==> config.mk <==
export PLATFORM = ihp-sg13g2
export DESIGN_NAME = rr_grant_arbiter8
export DESIGN_NICKNAME = d
export VERILOG_FILES = /design/src/rtl/rr_grant_arbiter8.sv
export SDC_FILE = /design/constraint.sdc
export NUM_CORES = 1
export LEC_CHECK = 0
export BUFFER_PORTS_ARGS = -buffer_cell sg13g2_buf_2
export CAP_MARGIN = 20
export CORE_UTILIZATION = 60
export DETAILED_ROUTE_END_ITERATION = 16
export GPL_TIMING_DRIVEN = 1
export PLACE_DENSITY = 0.81
export SLEW_MARGIN = 10
export SYNTH_ARGS = -nofsm -noshare
export SYNTH_HDL_FRONTEND = slang
export SYNTH_SLANG_ARGS = --single-unit
==> constraint.sdc <==
create_clock -name clk -period 5.16 [get_ports clk]
set_clock_uncertainty 0.1 [all_clocks]
set_input_delay 1.29 -clock clk [delete_from_list [all_inputs] [get_ports clk]]
set_output_delay 1.29 -clock clk [all_outputs]
set_load 0.01 [all_outputs]
==> src/rtl/rr_grant_arbiter8.sv <==
// Eight-way round-robin arbiter with a registered one-hot grant, a bounded hold time
// and a forced idle cycle between grants.
module rr_grant_arbiter8 #(
    parameter int HOLD_MAX = 15
) (
    input  logic       clk,
    input  logic       rst_n,
    input  logic [7:0] req,
    input  logic       done,
    output logic       gnt_en,
    output logic [2:0] gnt_idx,
    output logic [7:0] gnt,
    output logic       timeout
);

    // Handshake: req[i] stays high while requester i wants the resource. A grant
    // ends when the holder raises done, drops its req, or holds for HOLD_MAX cycles.
    typedef enum logic {
        IDLE  = 1'b0,
        GRANT = 1'b1
    } state_t;

    localparam logic [3:0] HOLD_LAST = 4'(HOLD_MAX - 1);

    state_t     state, state_nxt;
    logic [2:0] ptr, ptr_nxt;
    logic [3:0] hold_cnt, hold_cnt_nxt;
    logic       gnt_en_nxt;
    logic [2:0] gnt_idx_nxt;
    logic [7:0] gnt_nxt;
    logic       timeout_nxt;

    logic       pick_found;
    logic [2:0] pick_idx;
    logic [2:0] cand;

    logic       expire;
    logic       drop;
    logic       release_now;

    // Rotating priority search: ptr first, then ptr+1, ... wrapping modulo 8.
    always_comb begin
        pick_found = 1'b0;
        pick_idx   = 3'd0;
        cand       = 3'd0;
        for (int i = 0; i < 8; i++) begin
            cand = ptr + 3'(i);
            if (!pick_found && req[cand]) begin
                pick_found = 1'b1;
                pick_idx   = cand;
            end
        end
    end

    assign expire      = (hold_cnt == HOLD_LAST);
    assign drop        = !req[gnt_idx];
    assign release_now = done || drop || expire;

    always_comb begin
        state_nxt    = state;
        ptr_nxt      = ptr;
        hold_cnt_nxt = hold_cnt;
        gnt_en_nxt   = 1'b0;
        gnt_idx_nxt  = 3'd0;
        gnt_nxt      = 8'h00;
        timeout_nxt  = 1'b0;

        case (state)
            IDLE: begin
                if (pick_found) begin
                    state_nxt    = GRANT;
                    gnt_en_nxt   = 1'b1;
                    gnt_idx_nxt  = pick_idx;
                    gnt_nxt      = 8'h01 << pick_idx;
                    hold_cnt_nxt = 4'd0;
                end
            end
            GRANT: begin
                if (release_now) begin
                    // Always pass through IDLE so a new grant never abuts the old one.
                    state_nxt    = IDLE;
                    ptr_nxt      = gnt_idx + 3'd1;
                    hold_cnt_nxt = 4'd0;
                    timeout_nxt  = expire && !done && !drop;
                end else begin
                    gnt_en_nxt   = 1'b1;
                    gnt_idx_nxt  = gnt_idx;
                    gnt_nxt      = gnt;
                    hold_cnt_nxt = expire ? hold_cnt : hold_cnt + 4'd1;
                end
            end
        endcase
    end

    always_ff @(posedge clk) begin
        if (!rst_n) begin
            state    <= IDLE;
            ptr      <= 3'd0;
            hold_cnt <= 4'd0;
            gnt_en   <= 1'b0;
            gnt_idx  <= 3'd0;
            gnt      <= 8'h00;
            timeout  <= 1'b0;
        end else begin
            state    <= state_nxt;
            ptr      <= ptr_nxt;
            hold_cnt <= hold_cnt_nxt;
            gnt_en   <= gnt_en_nxt;
            gnt_idx  <= gnt_idx_nxt;
            gnt      <= gnt_nxt;
            timeout  <= timeout_nxt;
        end
    end

endmodule

==> impl_results.rst, run 1 <==
.. list-table::
   :header-rows: 1

   * - Metric
     - Value
   * - Total number of H-tree levels
     - 2
   * - Final number of setup-violating endpoints
     - 0
   * - Total routed wirelength
     - 7.38 mm
   * - Top-count cell post-synth
     - sg13g2_nor2_1
   * - Remaining global-route overflow
     - 0
   * - Post-detailed-route DRC marker count
     - 0
   * - Final Wtd Congestion
     - 0.532
   * - Part of the Yosys area used for sequential elements
     - 0.246
   * - Area growth syn-to-layout
     - 2.87%
   * - ANT nets after route
     - 0
   * - Standard cell with the maximum stage delay on the critical path
     - sg13g2_a221oi_1
   * - First-pass GRT wire length
     - 12.5 mm
   * - Final Cycle Share
     - 0.585
   * - Overall track demand over capacity in global routing
     - 0.0773
   * - Number of hold violations in the final report
     - 0
   * - First-iteration detailed-routing DRC count
     - 157
   * - Fraction of layout instances using a drive strength above 1
     - 0.106
   * - Crit path cell chain
     - buf_2 > buf_1 > nand2b_1 > o21ai_1 > a221oi_1 > a221oi_1 > a221oi_1 > buf_1 > and3_1 > a221oi_1 > o21ai_1
   * - Instance count of the mapped netlist
     - 269
   * - CP Data Required Time
     - 5120 ps
   * - Maximum clock frequency
     - 0.331 GHz
   * - Max-Cap Viols
     - 0
   * - Most instantiated flip-flop cell in the synthesis netlist
     - sg13g2_dfrbpq_1
   * - Worst skew pair latency
     - 190 ps
   * - Post-synthesis average cell area
     - 14.8 sq um
   * - Clock slew at the register clock pins of the worst setup and hold paths
     - 40 ps
   * - Clock tree from TritonCTS
     - done
   * - Share of the synthesized area in the top cell type
     - 0.246
   * - Max IR drop VDD
     - 1.24 mV
   * - Vias per cell
     - 6.69
   * - Die boundary width
     - 116 microns
   * - Signal arrival time at the worst endpoint
     - 2980 ps
   * - Commonest cells in the netlist
     - sg13g2_nor2_1, sg13g2_nand2_1, sg13g2_dfrbpq_1
   * - Post-synth top area cell
     - sg13g2_dfrbpq_1
   * - Setup TNS after final layout
     - 0 ps
   * - Leakage power of the design
     - 158 nW
   * - Critical Path End Type
     - flop
   * - # nets final
     - 333
   * - Run status
     - finished, final reports clean
   * - Setup repair bufs after CTS
     - 0
   * - Sum of net half-perimeters after detailed placement
     - 5.96 mm
   * - Pins over their fanout limit
     - 0
   * - WP buf/inv
     - 3
   * - Initial Utilization
     - 0.618
   * - Buffers from clock root to sink, at most
     - 2
   * - Vias after detailed routing
     - 2142
   * - Via count of the first global-routing pass
     - 2134
   * - Maximum number of pins on one net before global-route repair
     - 9
   * - Number of hold-repair buffers added at the cts stage
     - 0
   * - Warnings, synthesis
     - 1
   * - DR WL/cell
     - 23.1 microns
   * - Cells resized by post-CTS repair
     - 0
   * - Antenna cells
     - 0
   * - Category of cells accounting for the largest share of critical-path delay
     - compound AO/OA/AOI/OAI gates
   * - Number of placement rows
     - 21
   * - Actual slew at the worst max-slew pin
     - 353 ps
   * - Min cycle time layout
     - 3020 ps
   * - Floorplan Core Area
     - 0.00644 sq mm
   * - FILL cells
     - 368
   * - Unrepaired setup endpoints after global routing
     - false
   * - Tap cell count
     - 0
   * - Die Outline Area
     - 0.0136 sq mm
   * - Clock sinks
     - 20
   * - Largest stage delay on the critical path
     - 340 ps
   * - First-pass iteration count of the detailed router
     - 4
   * - Die Y-Extent
     - 116 microns
   * - Final count of pins violating max slew
     - 0
   * - Cell occurring most often along the worst timing path
     - sg13g2_a221oi_1
   * - Power density over the cells
     - 109 mW/mm^2
   * - Post-synthesis cell type count
     - 36
   * - Fin Hold WS
     - 184 ps
   * - Worst hold path class
     - flop to flop
   * - FF+latch count, synth
     - 20
   * - Cell chosen for the clock root
     - sg13g2_buf_4
   * - I/O pin count
     - 24
   * - Maximum net fanout on the critical path
     - 8
   * - Startpoint-to-endpoint class of the critical path
     - primary input to flop
   * - Cell area after synthesis
     - 0.00398 sq mm
   * - Worst setup SP type
     - primary input
   * - Biggest area contributors in the synthesized netlist
     - sg13g2_dfrbpq_1, sg13g2_mux4_1, sg13g2_buf_8, sg13g2_mux2_1, sg13g2_nor2_1
   * - Antenna violations before repair
     - 0
   * - Tightest slew margin relative to the limit
     - 0.859
   * - Num CTS Buffers
     - 5
   * - Number of input and output port buffers inserted
     - 23
stage by stage:
| stage | util | worst slack, ps | cell area [sq um] | cells | power, mW |
|---|---|---|---|---|---|
| floorplan | - | 2390 | 4120 | 288 | 0.364 |
| global placement | 0.624 | 2030 | 4020 | 315 | 0.374 |
| detailed placement | 0.624 | 1980 | 4020 | 315 | 0.376 |
| CTS | 0.636 | 2170 | 4090 | 320 | 0.446 |
| global route | 0.636 | 1990 | 4090 | 320 | 0.469 |
| finish | 0.636 | 2140 | 4090 | 320 | 0.446 |
cells by family (layout without fill, tap and decap cells):
kind of cell / Yosys count / count (layout) / share of synthesized area
buffers and inverters: 33 / 65 / 0.140
multiplexers: 19 / 19 / 0.127
AO/OA/AOI/OAI: 66 / 66 / 0.186
XOR/XNOR: 3 / 3 / 0.0109
AND/OR/NAND/NOR: 127 / 127 / 0.288
flip-flops: 20 / 20 / 0.246
other: 1 / 20 / 0.00182
cells in the final DEF (no fill, tap or decap), types with 7 or more instances in the layout:
master and n:
sg13g2_nor2b_1 7, sg13g2_tiehi 20, sg13g2_a21o_1 14, sg13g2_and2_1 12
sg13g2_buf_1 27, sg13g2_mux4_1 8, sg13g2_nand2_1 25, sg13g2_dfrbpq_1 20
sg13g2_mux2_1 11, sg13g2_a22oi_1 11, sg13g2_inv_1 9, sg13g2_nor2_1 27
sg13g2_nand3_1 13, sg13g2_nand4_1 8, sg13g2_nand2b_1 7, sg13g2_o21ai_1 13
sg13g2_a21oi_1 15, sg13g2_buf_2 23, sg13g2_a221oi_1 11
registers in the layout, indices dropped and copies added, names as in the netlist:
name      flops
gnt           8
ptr           3
hold_cnt      4
gnt_idx       3
timeout       1
state         1
worst paths after layout:
path          start  slack (ps)  cells after the start      to
min reg2reg  gnt[4]         180                      2  gnt[4]
min          gnt[4]         180                      2  gnt[4]
max reg2reg  ptr[0]        2780                     11  gnt[0]
max          req[5]        2140                     11  gnt[0]
tightest hold or removal path: stages, from the launching register on:
cell	delay (ps)
sg13g2_dfrbpq_1	180
sg13g2_nand2_1	30
sg13g2_o21ai_1	40
where the power goes:
group / internal [mW] / total, mW / switching, mW
registers: 0.223 / 0.232 / 0.00818
clock network: 0.0356 / 0.0689 / 0.0332
logic: 0.0647 / 0.146 / 0.0810
total: 0.324 / 0.446 / 0.122
per-layer routing:
| layer | GRT usage | part of all wire | wire [microns] |
|---|---|---|---|
| Metal3 | 0.119 | 0.44 | 3220 |
| Metal4 | 0.00140 | 0.049 | 361 |
| Metal2 | 0.199 | 0.51 | 3790 |
| Metal5 | 0 | 0 | 0 |
cell type report:
cell class | count | area (sq um) | share of cell area
clock buffer | 5 | 72.6 | 0.0177
inverter | 10 | 56.2 | 0.0137
multi-input combinational | 215 | 2430 | 0.595
sequential | 20 | 980 | 0.239
tie | 20 | 145 | 0.0355
timing repair buffer | 50 | 405 | 0.0988
(Power assumes the default switching activity.)
==> run 2: changes to the inputs <==
clock period = 2.8 ns   (was 5.16 ns; I/O delays follow)
==> impl_results.rst, run 2 (synthesized netlist as in run 1, its figures left out) <==
.. list-table::
   :header-rows: 1

   * - Metric
     - Value
   * - Run status
     - finished, final reports clean
   * - First-iteration detailed-routing DRC count
     - 171 (+8.9%)
   * - Top register by number of flip-flops
     - gnt
   * - Vias after detailed routing
     - 2103 (-1.8%)
   * - Maximum net fanout on the critical path
     - 8 (unchanged)
   * - Clock slew at the register clock pins of the worst setup and hold paths
     - 40 ps (about the same)
   * - Sequential power share
     - 0.520 (about the same)
   * - Net load switching power
     - 0.221 mW (+81%)
   * - Placed cell count
     - 318 (+0.95%)
   * - Cell chosen for the clock root
     - sg13g2_buf_4
   * - Clock tree from TritonCTS
     - done
   * - Number of input and output port buffers inserted
     - 23 (unchanged)
   * - Maximum clock frequency
     - 0.433 GHz
   * - Die boundary width
     - 116 microns (unchanged)
   * - First-pass GRT wire length
     - 11.9 mm (-5.2%)
   * - Cell occurring most often along the worst timing path
     - sg13g2_a221oi_1
   * - Cells resized by post-CTS repair
     - 0 (unchanged)
   * - Crit path cell chain
     - buf_2 > nand2b_1 > o21ai_1 > a221oi_1 > a221oi_1 > a221oi_1 > buf_1 > nand2_1 > a21oi_1 > o21ai_1
   * - Total number of H-tree levels
     - 2 (unchanged)
   * - Die Outline Area
     - 0.0136 sq mm (unchanged)
   * - Actual slew at the worst max-slew pin
     - 325 ps (-27.3 ps)
   * - Worst hold path class
     - flop to flop
   * - Switching part of the total
     - 0.270 (-0.00456)
   * - Buffers from clock root to sink, at most
     - 2 (unchanged)
   * - Fraction of layout instances using a drive strength above 1
     - 0.111 (+0.00521)
   * - Maximum number of pins on one net before global-route repair
     - 9 (unchanged)
   * - Number of placement rows
     - 21 (unchanged)
   * - Internal power component
     - 0.598 mW (+85%)
   * - Power density over the cells
     - 199 mW/mm^2 (+83%)
   * - Fin area
     - 0.00412 sq mm (+0.62%)
   * - Clock Power Share
     - 0.150 (-0.004)
   * - Min cycle time layout
     - 2310 ps
   * - Most used cells in the layout excluding fill and tap cells
     - sg13g2_buf_1, sg13g2_nor2_1, sg13g2_nand2_1, sg13g2_buf_2
   * - Tap cell count
     - 0 (unchanged)
   * - Count of non-filler cells in the finished layout
     - 323 (+0.94%)
   * - Final number of setup-violating endpoints
     - 0 (unchanged)
   * - ANT nets after route
     - 0 (unchanged)
   * - Initial Utilization
     - 0.618 (unchanged)
   * - Largest registers
     - gnt (8), hold_cnt (4)
   * - Num CTS Buffers
     - 5 (unchanged)
   * - Unrepaired setup endpoints after global routing
     - false
   * - Worst setup SP type
     - primary input
   * - Final count of pins violating max slew
     - 0 (unchanged)
   * - Via count of the first global-routing pass
     - 2037 (-4.5%)
   * - Signal arrival time at the worst endpoint
     - 2280 ps (-700 ps)
   * - # nets final
     - 336 (+0.90%)
   * - Floorplan Core Area
     - 0.00644 sq mm (unchanged)
   * - Leakage power of the design
     - 159 nW (+0.56%)
   * - Standard cell with the maximum stage delay on the critical path
     - sg13g2_a221oi_1
   * - Startpoint-to-endpoint class of the critical path
     - primary input to flop
   * - Setup repair bufs after CTS
     - 0 (unchanged)
   * - Clock sinks
     - 20 (unchanged)
   * - DR WL/cell
     - 22.2 microns (-3.6%)
   * - Largest stage delay on the critical path
     - 340 ps (about the same)
   * - Antenna violations before repair
     - 0 (unchanged)
   * - CP Data Required Time
     - 2770 ps (-2350 ps)
   * - Max-Cap Viols
     - 0 (unchanged)
   * - Post-detailed-route DRC marker count
     - 0 (unchanged)
   * - I/O pin count
     - 24 (unchanged)
   * - Tightest slew margin relative to the limit
     - 0.870 (+0.0109)
   * - Critical Path End Type
     - flop
   * - Final Wtd Congestion
     - 0.502 (-5.6%)
   * - Share of power burned in combinational logic
     - 0.330 (+0.003)
   * - First-pass iteration count of the detailed router
     - 4 (unchanged)
   * - Die Y-Extent
     - 116 microns (unchanged)
   * - Sum of net half-perimeters after detailed placement
     - 5.77 mm (-3.1%)
   * - Area growth syn-to-layout
     - 3.51%
   * - Antenna cells
     - 0 (unchanged)
   * - Post-Route Utilization
     - 0.640 (+0.00394)
   * - Total routed wirelength
     - 7.18 mm (-2.7%)
   * - Final Cycle Share
     - 0.825
   * - Setup TNS after final layout
     - 0 ps (unchanged)
   * - Pins over their fanout limit
     - 0 (unchanged)
   * - Max IR drop VDD
     - 2.09 mV (+68%)
   * - Overall track demand over capacity in global routing
     - 0.0739 (-0.00337)
   * - Worst skew pair latency
     - 180 ps (about the same)
   * - Instance area after placement
     - 0.00405 sq mm (+0.63%)
   * - Remaining global-route overflow
     - 0 (unchanged)
   * - Number of flip-flops under the largest register name
     - 8 (unchanged)
   * - Number of hold-repair buffers added at the cts stage
     - 0 (unchanged)
   * - Most frequent standard cell in the layout excluding fill and tap cells
     - sg13g2_buf_1
   * - Number of hold violations in the final report
     - 0 (unchanged)
   * - Vias per cell
     - 6.51 (-2.7%)
run 2: routing by layer:
metal	track usage	vias to the layer above	wire, microns
Metal2	0.193	956	3780
Metal4	0	0	234
Metal3	0.113	58	3160
Metal5	0	-	0
Metal1	-	1089	-
run 2: metrics by stage:
step	power (mW)	hold slack, ps	setup WS [ps]
final	0.820	182	490
after global routing	0.862	205	333
after CTS	0.819	189	526
after detailed placement	0.695	175	338
after global placement	0.691	171	357
after floorplan	0.671	187	624
run 2: critical path: cells and delay by family:
| kind | cells | cell delay, ps |
|---|---|---|
| AOI/OAI and AO/OA | 6 | 1110 |
| buffers and inverters | 2 | 300 |
| and+or+nand+nor | 2 | 160 |
run 2: final timing paths:
check | from | cells past startpoint | to | slack, ps
setup / recovery | req[5] | 10 | gnt[3] | 490
hold reg to reg | gnt[0] | 2 | gnt[0] | 180
hold / removal | gnt[0] | 2 | gnt[0] | 180
setup reg to reg | ptr[0] | 11 | gnt[3] | 590
run 2: layout make-up:
cell class | count | area, sq um
multi-input combinational | 215 | 2430
fill | 364 | 2320
sequential | 20 | 980
timing repair buffer | 53 | 430
tie | 20 | 145
clock buffer | 5 | 72.6
inverter | 10 | 56.2
run 2: power by group through the flow:
stage	clock [mW]	sequential [mW]	combinational (mW)
after detailed placement	0	0.431	0.264
after global placement	0	0.430	0.261
after floorplan	0	0.427	0.244
after global routing	0.139	0.428	0.296
after CTS	0.127	0.426	0.266
final	0.123	0.426	0.271
==> run 3: changes to the inputs <==
clock period = 2.4 ns   (was 2.8 ns; I/O delays follow)
==> impl_results.rst, run 3 (synthesized netlist as in run 1, its figures left out) <==
.. list-table::
   :header-rows: 1

   * - Metric
     - Value
   * - Internal power component
     - 0.698 mW (+17%)
   * - Post-detailed-route DRC marker count
     - 0 (unchanged)
   * - Most frequent standard cell in the layout excluding fill and tap cells
     - sg13g2_buf_1
   * - Net load switching power
     - 0.261 mW (+18%)
   * - Run status
     - finished, final reports clean
   * - Metal4 Resource Use GR
     - 0.00281 (+0.00281)
   * - Die Outline Area
     - 0.0136 sq mm (unchanged)
   * - Switching part of the total
     - 0.272 (+0.00268)
   * - Via count of the first global-routing pass
     - 2128 (+4.5%)
   * - First-iteration detailed-routing DRC count
     - 156 (-8.8%)
   * - Most used cells in the layout excluding fill and tap cells
     - sg13g2_buf_1, sg13g2_nor2_1, sg13g2_buf_2, sg13g2_nand2_1
   * - Number of input and output port buffers inserted
     - 23 (unchanged)
   * - Sum of net half-perimeters after detailed placement
     - 6.07 mm (+5.1%)
   * - Final count of pins violating max slew
     - 0 (unchanged)
   * - Number of flip-flops under the largest register name
     - 8 (unchanged)
   * - Worst setup SP type
     - primary input
   * - Buffers from clock root to sink, at most
     - 2 (unchanged)
   * - Num CTS Buffers
     - 5 (unchanged)
   * - Worst hold path class
     - flop to flop
   * - Overall track demand over capacity in global routing
     - 0.0758 (+0.00187)
   * - First-pass GRT wire length
     - 12.1 mm (+2.1%)
   * - Number of hold-repair buffers added at the cts stage
     - 0 (unchanged)
   * - Maximum number of pins on one net before global-route repair
     - 9 (unchanged)
   * - Number of hold violations in the final report
     - 0 (unchanged)
   * - Routing usage on Metal3
     - 0.113 (+0.000260)
   * - Maximum clock frequency
     - 0.462 GHz
   * - Tap cell count
     - 0 (unchanged)
   * - Floorplan Core Area
     - 0.00644 sq mm (unchanged)
   * - First-pass iteration count of the detailed router
     - 5 (+1)
   * - Largest registers
     - gnt (8), hold_cnt (4)
   * - Power density over the cells
     - 233 mW/mm^2 (+17%)
   * - Setup repair bufs after CTS
     - 0 (unchanged)
   * - Leakage power of the design
     - 158 nW (-1.1%)
   * - Clock slew at the register clock pins of the worst setup and hold paths
     - 40 ps (about the same)
   * - Most used routing layer
     - Metal2
   * - Antenna violations before repair
     - 0 (unchanged)
   * - Category of cells accounting for the largest share of critical-path delay
     - compound AO/OA/AOI/OAI gates
   * - Standard cell with the maximum stage delay on the critical path
     - sg13g2_mux4_1
   * - Clock tree from TritonCTS
     - done
   * - Sequential power share
     - 0.519 (about the same)
   * - Remaining global-route overflow
     - 0 (unchanged)
   * - ANT nets after route
     - 0 (unchanged)
   * - Clock Power Share
     - 0.153 (+0.003)
   * - Metal2 Usage GRT
     - 0.199 (+0.00561)
   * - Final Wtd Congestion
     - 0.494 (-1.5%)
   * - Setup TNS after final layout
     - 0 ps (unchanged)
   * - Cells resized by post-CTS repair
     - 0 (unchanged)
   * - Die Y-Extent
     - 116 microns (unchanged)
   * - Largest stage delay on the critical path
     - 240 ps (-100 ps)
   * - Post-Route Utilization
     - 0.641 (+0.00141)
   * - # nets final
     - 337 (+0.30%)
   * - Vias after detailed routing
     - 2120 (+0.81%)
   * - Max-Cap Viols
     - 0 (unchanged)
   * - Clock sinks
     - 20 (unchanged)
   * - Unrepaired setup endpoints after global routing
     - false
   * - Fraction of layout instances using a drive strength above 1
     - 0.114 (+0.00274)
   * - Signal arrival time at the worst endpoint
     - 2130 ps (-150 ps)
   * - Pins over their fanout limit
     - 0 (unchanged)
   * - Critical Path End Type
     - flop
   * - Antenna cells
     - 0 (unchanged)
   * - Min cycle time layout
     - 2160 ps
   * - Cell occurring most often along the worst timing path
     - sg13g2_o21ai_1
   * - Max IR drop VDD
     - 2.06 mV (-1.7%)
   * - Share of power burned in combinational logic
     - 0.328 (-0.002)
   * - Crit path cell chain
     - buf_2 > buf_1 > mux4_1 > nor2_1 > o21ai_1 > nor2b_1 > nor3_1 > a21o_1 > a221oi_1 > o21ai_1
   * - Tightest slew margin relative to the limit
     - 0.875 (+0.00518)
   * - I/O pin count
     - 24 (unchanged)
   * - Area growth syn-to-layout
     - 3.74%
   * - Maximum net fanout on the critical path
     - 8 (unchanged)
   * - Actual slew at the worst max-slew pin
     - 312 ps (-13.0 ps)
   * - Initial Utilization
     - 0.618 (unchanged)
   * - Worst skew pair latency
     - 190 ps (about the same)
   * - Number of placement rows
     - 21 (unchanged)
   * - CP Data Required Time
     - 2360 ps (-410 ps)
   * - Startpoint-to-endpoint class of the critical path
     - primary input to flop
   * - Total routed wirelength
     - 7.39 mm (+2.9%)
   * - Top register by number of flip-flops
     - gnt
   * - Final number of setup-violating endpoints
     - 0 (unchanged)
   * - DR WL/cell
     - 22.8 microns (+2.6%)
   * - Final Cycle Share
     - 0.901
   * - WP buf/inv
     - 2 (unchanged)
   * - Vias per cell
     - 6.54 (+0.50%)
   * - Total number of H-tree levels
     - 2 (unchanged)
   * - Die boundary width
     - 116 microns (unchanged)
   * - Cell chosen for the clock root
     - sg13g2_buf_4
-- run 3: layout make-up --
| class | instances | area [sq um] |
|---|---|---|
| tie cells | 20 | 145 |
| fillers | 364 | 2310 |
| clock buffers | 5 | 72.6 |
| repair buffers | 54 | 439 |
| multi-input cells | 215 | 2430 |
| flip-flops and latches | 20 | 980 |
| inverters | 10 | 56.2 |
-- run 3: stage by stage --
step           area [sq um]  cells  worst slack [ps]  power (mW)  hold slack (ps)
5_1_grt                4130    324              95.9        1.01              211
3_5_place_dp           4060    319              67.8       0.813              180
2_1_floorplan          4120    288               324       0.782              187
3_3_place_gp           4060    319               114       0.806              172
4_1_cts                4130    324               268       0.961              191
6_report               4130    324               237       0.960              186
-- run 3: routing by layer --
metal	vias to the layer above	part of all wire	routed length, microns
Metal2	936	0.51	3760
Metal1	1093	-	-
Metal4	0	0.064	474
Metal3	91	0.43	3150
Metal5	-	0	0
-- run 3: power groups by stage --
stage / sequential, mW / clock (mW) / combinational, mW
2_1_floorplan: 0.498 / 0 / 0.284
5_1_grt: 0.500 / 0.164 / 0.345
3_3_place_gp: 0.503 / 0 / 0.304
4_1_cts: 0.498 / 0.152 / 0.310
3_5_place_dp: 0.504 / 0 / 0.309
6_report: 0.498 / 0.147 / 0.315
-- run 3: worst min-delay path, delay by kind of cell (launching register included) --
kind            cells  cell delay [ps]
simple gates        1               40
compound gates      1               40
flops               1              180
-- run 3: final timing paths --
path | start | to | slack (ps) | cells after the start
setup / recovery | req[3] | gnt[0] | 240 | 10
hold / removal | gnt[1] | gnt[1] | 190 | 2
hold reg to reg | gnt[1] | gnt[1] | 190 | 2
setup reg to reg | ptr[1] | gnt[0] | 280 | 10
